### src/rtl/scie_pipelined_fir.sv
// SCIE custom-instruction unit: 5-tap unsigned FIR with coefficient load,
// sample push and result read opcodes. Accumulator recomputed every cycle.
module scie_pipelined_fir #(
    parameter int XLEN   = 32,
    parameter int NTAPS  = 5,
    parameter int DATA_W = 16,
    parameter int COEF_W = 16,
    parameter int SHIFT  = 16
) (
    input  logic            clock,
    input  logic            reset,
    input  logic            io_valid,
    input  logic [31:0]     io_insn,
    input  logic [XLEN-1:0] io_rs1,
    input  logic [XLEN-1:0] io_rs2,
    output logic [XLEN-1:0] io_rd
);

    localparam int PROD_W = DATA_W + COEF_W;
    localparam int ACC_W  = PROD_W + $clog2(NTAPS);

    localparam logic [6:0] OP_LOADC = 7'h0B;
    localparam logic [6:0] OP_PUSH  = 7'h2B;
    localparam logic [6:0] OP_READ  = 7'h5B;

    function automatic logic [XLEN-1:0] scale_out(input logic [ACC_W-1:0] a);
        return XLEN'(a >> SHIFT);
    endfunction

    logic [COEF_W-1:0] coeff [NTAPS];
    logic [DATA_W-1:0] x_p0  [NTAPS];
    logic [ACC_W-1:0]  acc_p1;
    logic [ACC_W-1:0]  sum;

    logic [6:0] opcode;
    logic [2:0] idx;
    logic       do_loadc;
    logic       do_push;
    logic       do_read;

    logic unused_bits;
    assign unused_bits = ^{io_insn[31:7], io_rs1[XLEN-1:DATA_W], io_rs2[XLEN-1:3]};

    assign opcode   = io_insn[6:0];
    assign idx      = io_rs2[2:0];
    assign do_loadc = io_valid && (opcode == OP_LOADC);
    assign do_push  = io_valid && (opcode == OP_PUSH);
    assign do_read  = io_valid && (opcode == OP_READ);

    // Stage 0: coefficient bank and sample delay line
    always_ff @(posedge clock or negedge reset) begin
        if (!reset) begin
            for (int i = 0; i < NTAPS; i++) begin
                coeff[i] <= '0;
                x_p0[i]  <= '0;
            end
        end else begin
            for (int i = 0; i < NTAPS; i++) begin
                if (do_loadc && (int'(idx) == i)) begin
                    coeff[i] <= io_rs1[COEF_W-1:0];
                end
            end
            if (do_push) begin
                x_p0[0] <= io_rs1[DATA_W-1:0];
                for (int i = 1; i < NTAPS; i++) begin
                    x_p0[i] <= x_p0[i-1];
                end
            end
        end
    end

    always_comb begin
        sum = '0;
        for (int i = 0; i < NTAPS; i++) begin
            sum = sum + ACC_W'(PROD_W'(coeff[i]) * PROD_W'(x_p0[i]));
        end
    end

    // Stage 1: accumulated dot product, refreshed every cycle
    always_ff @(posedge clock or negedge reset) begin
        if (!reset) begin
            acc_p1 <= '0;
        end else begin
            acc_p1 <= sum;
        end
    end

    // Output: READ captures the most recent accumulator, otherwise holds
    always_ff @(posedge clock or negedge reset) begin
        if (!reset) begin
            io_rd <= '0;
        end else if (do_read) begin
            io_rd <= scale_out(acc_p1);
        end
    end

endmodule

### config.mk
export PLATFORM = asap7
export DESIGN_NAME = scie_pipelined_fir
export DESIGN_NICKNAME = d
export VERILOG_FILES = /design/src/rtl/scie_pipelined_fir.sv
export SDC_FILE = /design/constraint.sdc
export NUM_CORES = 2
export LEC_CHECK = 0
export BUFFER_PORTS_ARGS = -buffer_cell BUFx2_ASAP7_75t_R
export CORE_ASPECT_RATIO = 2
export CORE_MARGIN = 1.2
export CORE_UTILIZATION = 60
export CORNER = WC
export DETAILED_ROUTE_END_ITERATION = 6
export GPL_TIMING_DRIVEN = 0
export PLACE_DENSITY = 0.87
export SLEW_MARGIN = 10
export SYNTH_ARGS = -nofsm -noshare
export SYNTH_HDL_FRONTEND = slang
export SYNTH_SLANG_ARGS = --single-unit
### constraint.sdc
# times in ps, capacitances in fF
create_clock -name clock -period 4080 [get_ports clock]
set_input_delay 408 -clock clock [delete_from_list [all_inputs] [get_ports clock]]
set_output_delay 408 -clock clock [all_outputs]
set_load 2 [all_outputs]
==> results.md <==
- Status: finished with violations
- Failing checks: slew limit
- Die Wd: 26.96 um
- Crit path largest cell delay: 185 ps
- Crit path capture type: register
- Final wirelength: 21750 um
- Commonest non-fill, non-tap cell in the layout: INVx1
- Routability cong.: 0.7617
- Tot GR Track Use: 0.1894
- Initial DRT Pass Iterations: 6
- Worst-Skew Late Latency: 104 ps
- Largest net degree at the start of global routing: 70
- Worst Hold Class: reg -> reg
- Final-report hold violation count: 0
- Fin crit share: 0.5129
- Mapped Area: 723.9 um^2
- Vias per cell: 7.202
- Fillers: 5435
- Critical Path AT: 2164 ps
- Worst Path Buf+Inv: 10
- N_diodes: 0
- Core area: 0.001198 mm^2
- Port bufs: 47
- Total vias in the final route: 53070
- Area share of fa/ha/maj cells after synthesis: 0.3372
- Hold buffer count at cts: 0
- Clock buffer depth: 2
- Post-synthesis cell type count: 43
- Io pins: 131
- Post-route ant nets: 0
- XOR/XNOR share of the synthesized area: 0.09716
- Post-route minimum period: 2093 ps
- Crit path kind: reg -> reg
- Main combinational cell family by area after synthesis: adder cells
- Post-CTS Resized: 0
- Total Neg Setup Slack: 0 ps
- Sequential Area: 75.06 um^2
- Dpl hpwl: 19190 um
- CP required: 4152 ps
- CTS tree: built
- Crit-path max FO: 10
- Die H: 51.52 um
- CTS Sinks: 198
- Wire per inst: 2.952 um
- Final setup fails: 0
- Max-cap violation count: 0
- Number of synthesis warnings: 1
- CTS root buffer: BUFx16f
- H-tree Lvls: 4
- Layout net count: 8247
- Final max-slew violation count: 3
- Post-CTS Setup Bufs: 0
- Compound-Gate Fraction of Synth Area: 0.05503
- Area delta synth->final: 4.822%
- Rel. slew slack: -0.01856
- Starting density of the core: 0.6042
- Die ar.: 0.001389 mm^2
- Layout cell share with drive strength beyond 1: 0.2174
- Commonest cells after routing, fill and taps aside: 2145 x INVx1, 1236 x NOR2x1, 1154 x FAx1, 448 x BUFx2, 270 x XNOR2x2
- CP delay by family, top: adder cells
- Post-Synthesis Cells: 6715
- Congestion Overflow GR: 0
- Starting DRT DRC Count: 1528
- Max Freq: 477.8 MHz
- Synthesized flop and latch total: 198
- Avg Cell Area, Syn: 0.1078 um^2
- RSZ-0062 raised after global routing: no
- Clk_skew: 11.65 ps
- Clock-pin transition on the worst setup and hold timing paths: 25 ps
- Residual DRC count: 0
- Critical Path Source Type: register
- Post-synthesis sequential area ratio: 0.1037
- Vias in the first global route: 53100
- Multi-input logic area: 525.0 um^2
- Post-synthesis simple-gate area fraction: 0.2358
- Num rows: 181
- CP max stage cell: FAx1
- Tightest Pin Transition: 325.9 ps
- CTS buffer count: 17
- Cell mode on critical path: FAx1
- First-pass GRT wire length: 31190 um
-- routing by layer --
layer	share of wire	routed length, um	up-vias	GRT usage
M7	0.0097	211	-	0.01492
M6	0.0015	32	34	0.001548
M5	0.20	4365	49	0.2244
M4	0.11	2374	1474	0.02761
M3	0.51	11130	5438	0.4056
M2	0.17	3633	29640	0.2675
M1	-	-	16440	-
-- worst reg2reg max path, delay by kind of cell, from the launching register on --
| kind | cells | stage delay [ps] |
|---|---|---|
| AO/OA/AOI/OAI | 4 | 138 |
| XOR/XNOR | 2 | 127 |
| adder cells (fa/ha/maj) | 10 | 1050 |
| buffers and inverters | 10 | 501 |
| flip-flops | 1 | 82 |
| AND/OR/NAND/NOR | 4 | 160 |
-- sequential cells by signal, indices dropped and copies added, names as in the netlist --
name and flops:
coeff 80, x_p0 80, acc_p1 19, io_rd 19
-- logic make-up (layout without fill, tap and decap cells) --
| logic type | after synthesis | in the layout |
|---|---|---|
| compound gates | 373 | 373 |
| fa+ha+maj | 1219 | 1219 |
| simple gates | 1934 | 1934 |
| xor+xnor | 438 | 438 |
| other cells | 2 | 211 |
| flops | 198 | 198 |
| buf+inv | 2551 | 2634 |
-- worst paths after layout --
check                                      start                    end  slack, ps  cells past startpoint
min in group asynchronous                  reset  coeff[58]$_DFFE_PN0P_        305                      1
min                         acc_p1[16]$_DFF_PN0_   io_rd[0]$_DFFE_PN0P_         87                      2
max                        coeff[78]$_DFFE_PN0P_   acc_p1[32]$_DFF_PN0_       1987                     30
max reg2reg                coeff[78]$_DFFE_PN0P_   acc_p1[32]$_DFF_PN0_       1987                     30
min reg2reg                 acc_p1[16]$_DFF_PN0_   io_rd[0]$_DFFE_PN0P_         87                      2
max in group asynchronous                  reset    x_p0[7]$_DFFE_PN0P_       3533                      3
-- Yosys cell counts, drive strengths merged --
cell type | number | share of area
NOR3 | 4 | 0.00089
FA | 1154 | 0.33
AOI22 | 3 | 0.00060
AOI21 | 52 | 0.0084
BUF | 406 | 0.041
NAND3 | 2 | 0.00044
AO221 | 4 | 0.00081
OR5 | 4 | 0.00064
AND5 | 1 | 0.00016
AO211 | 1 | 0.00032
NOR2 | 1238 | 0.15
AO222 | 1 | 0.00024
AND2 | 85 | 0.010
XOR2 | 162 | 0.036
DFFASRHQN | 198 | 0.10
OR3 | 120 | 0.015
OA22 | 6 | 0.0012
OA211 | 11 | 0.0018
AO22 | 5 | 0.00091
OAI22 | 1 | 0.00020
AND4 | 12 | 0.0017
TIEHI | 1 | 0.000060
AO32 | 7 | 0.0011
AO21 | 70 | 0.0085
AOI221 | 1 | 0.00028
OA21 | 190 | 0.027
INV | 2145 | 0.13
AOI211 | 1 | 0.00024
OA31 | 1 | 0.00030
OAI21 | 15 | 0.0024
OA222 | 1 | 0.00024
OR4 | 45 | 0.0063
OA221 | 1 | 0.00032
AND3 | 31 | 0.0037
TIELO | 1 | 0.000060
MAJ | 65 | 0.012
NAND2 | 156 | 0.019
OA33 | 2 | 0.00040
OR2 | 236 | 0.029
XNOR2 | 276 | 0.061
-- cell type report --
type | instances | area share
Timing Repair Buffer | 51 | 0.006495
Clock inverter | 14 | 0.003804
Inverter | 2145 | 0.1236
Sequential cell | 198 | 0.09892
Buffer | 406 | 0.03949
Multi-Input combinational cell | 3964 | 0.6918
Tie cell | 211 | 0.01216
Clock buffer | 18 | 0.009742
Tap cell | 362 | 0.01391
-- metrics by stage --
step	utilization	cell area [um^2]	hold WS, ps	cells	setup WS, ps
after floorplan	-	733.0	94.17	6924	2432
after global placement	0.6235	747.0	95.83	7333	2041
after detailed placement	0.6247	748.4	96.29	7336	2015
after CTS	0.6333	758.7	86.31	7368	1995
after global routing	0.6333	758.8	90.95	7369	1946
final	0.6333	758.8	86.86	7369	1987
Power is not shown: default switching activity piles up to over one toggle a cycle in this logic, so the estimate is an artifact.
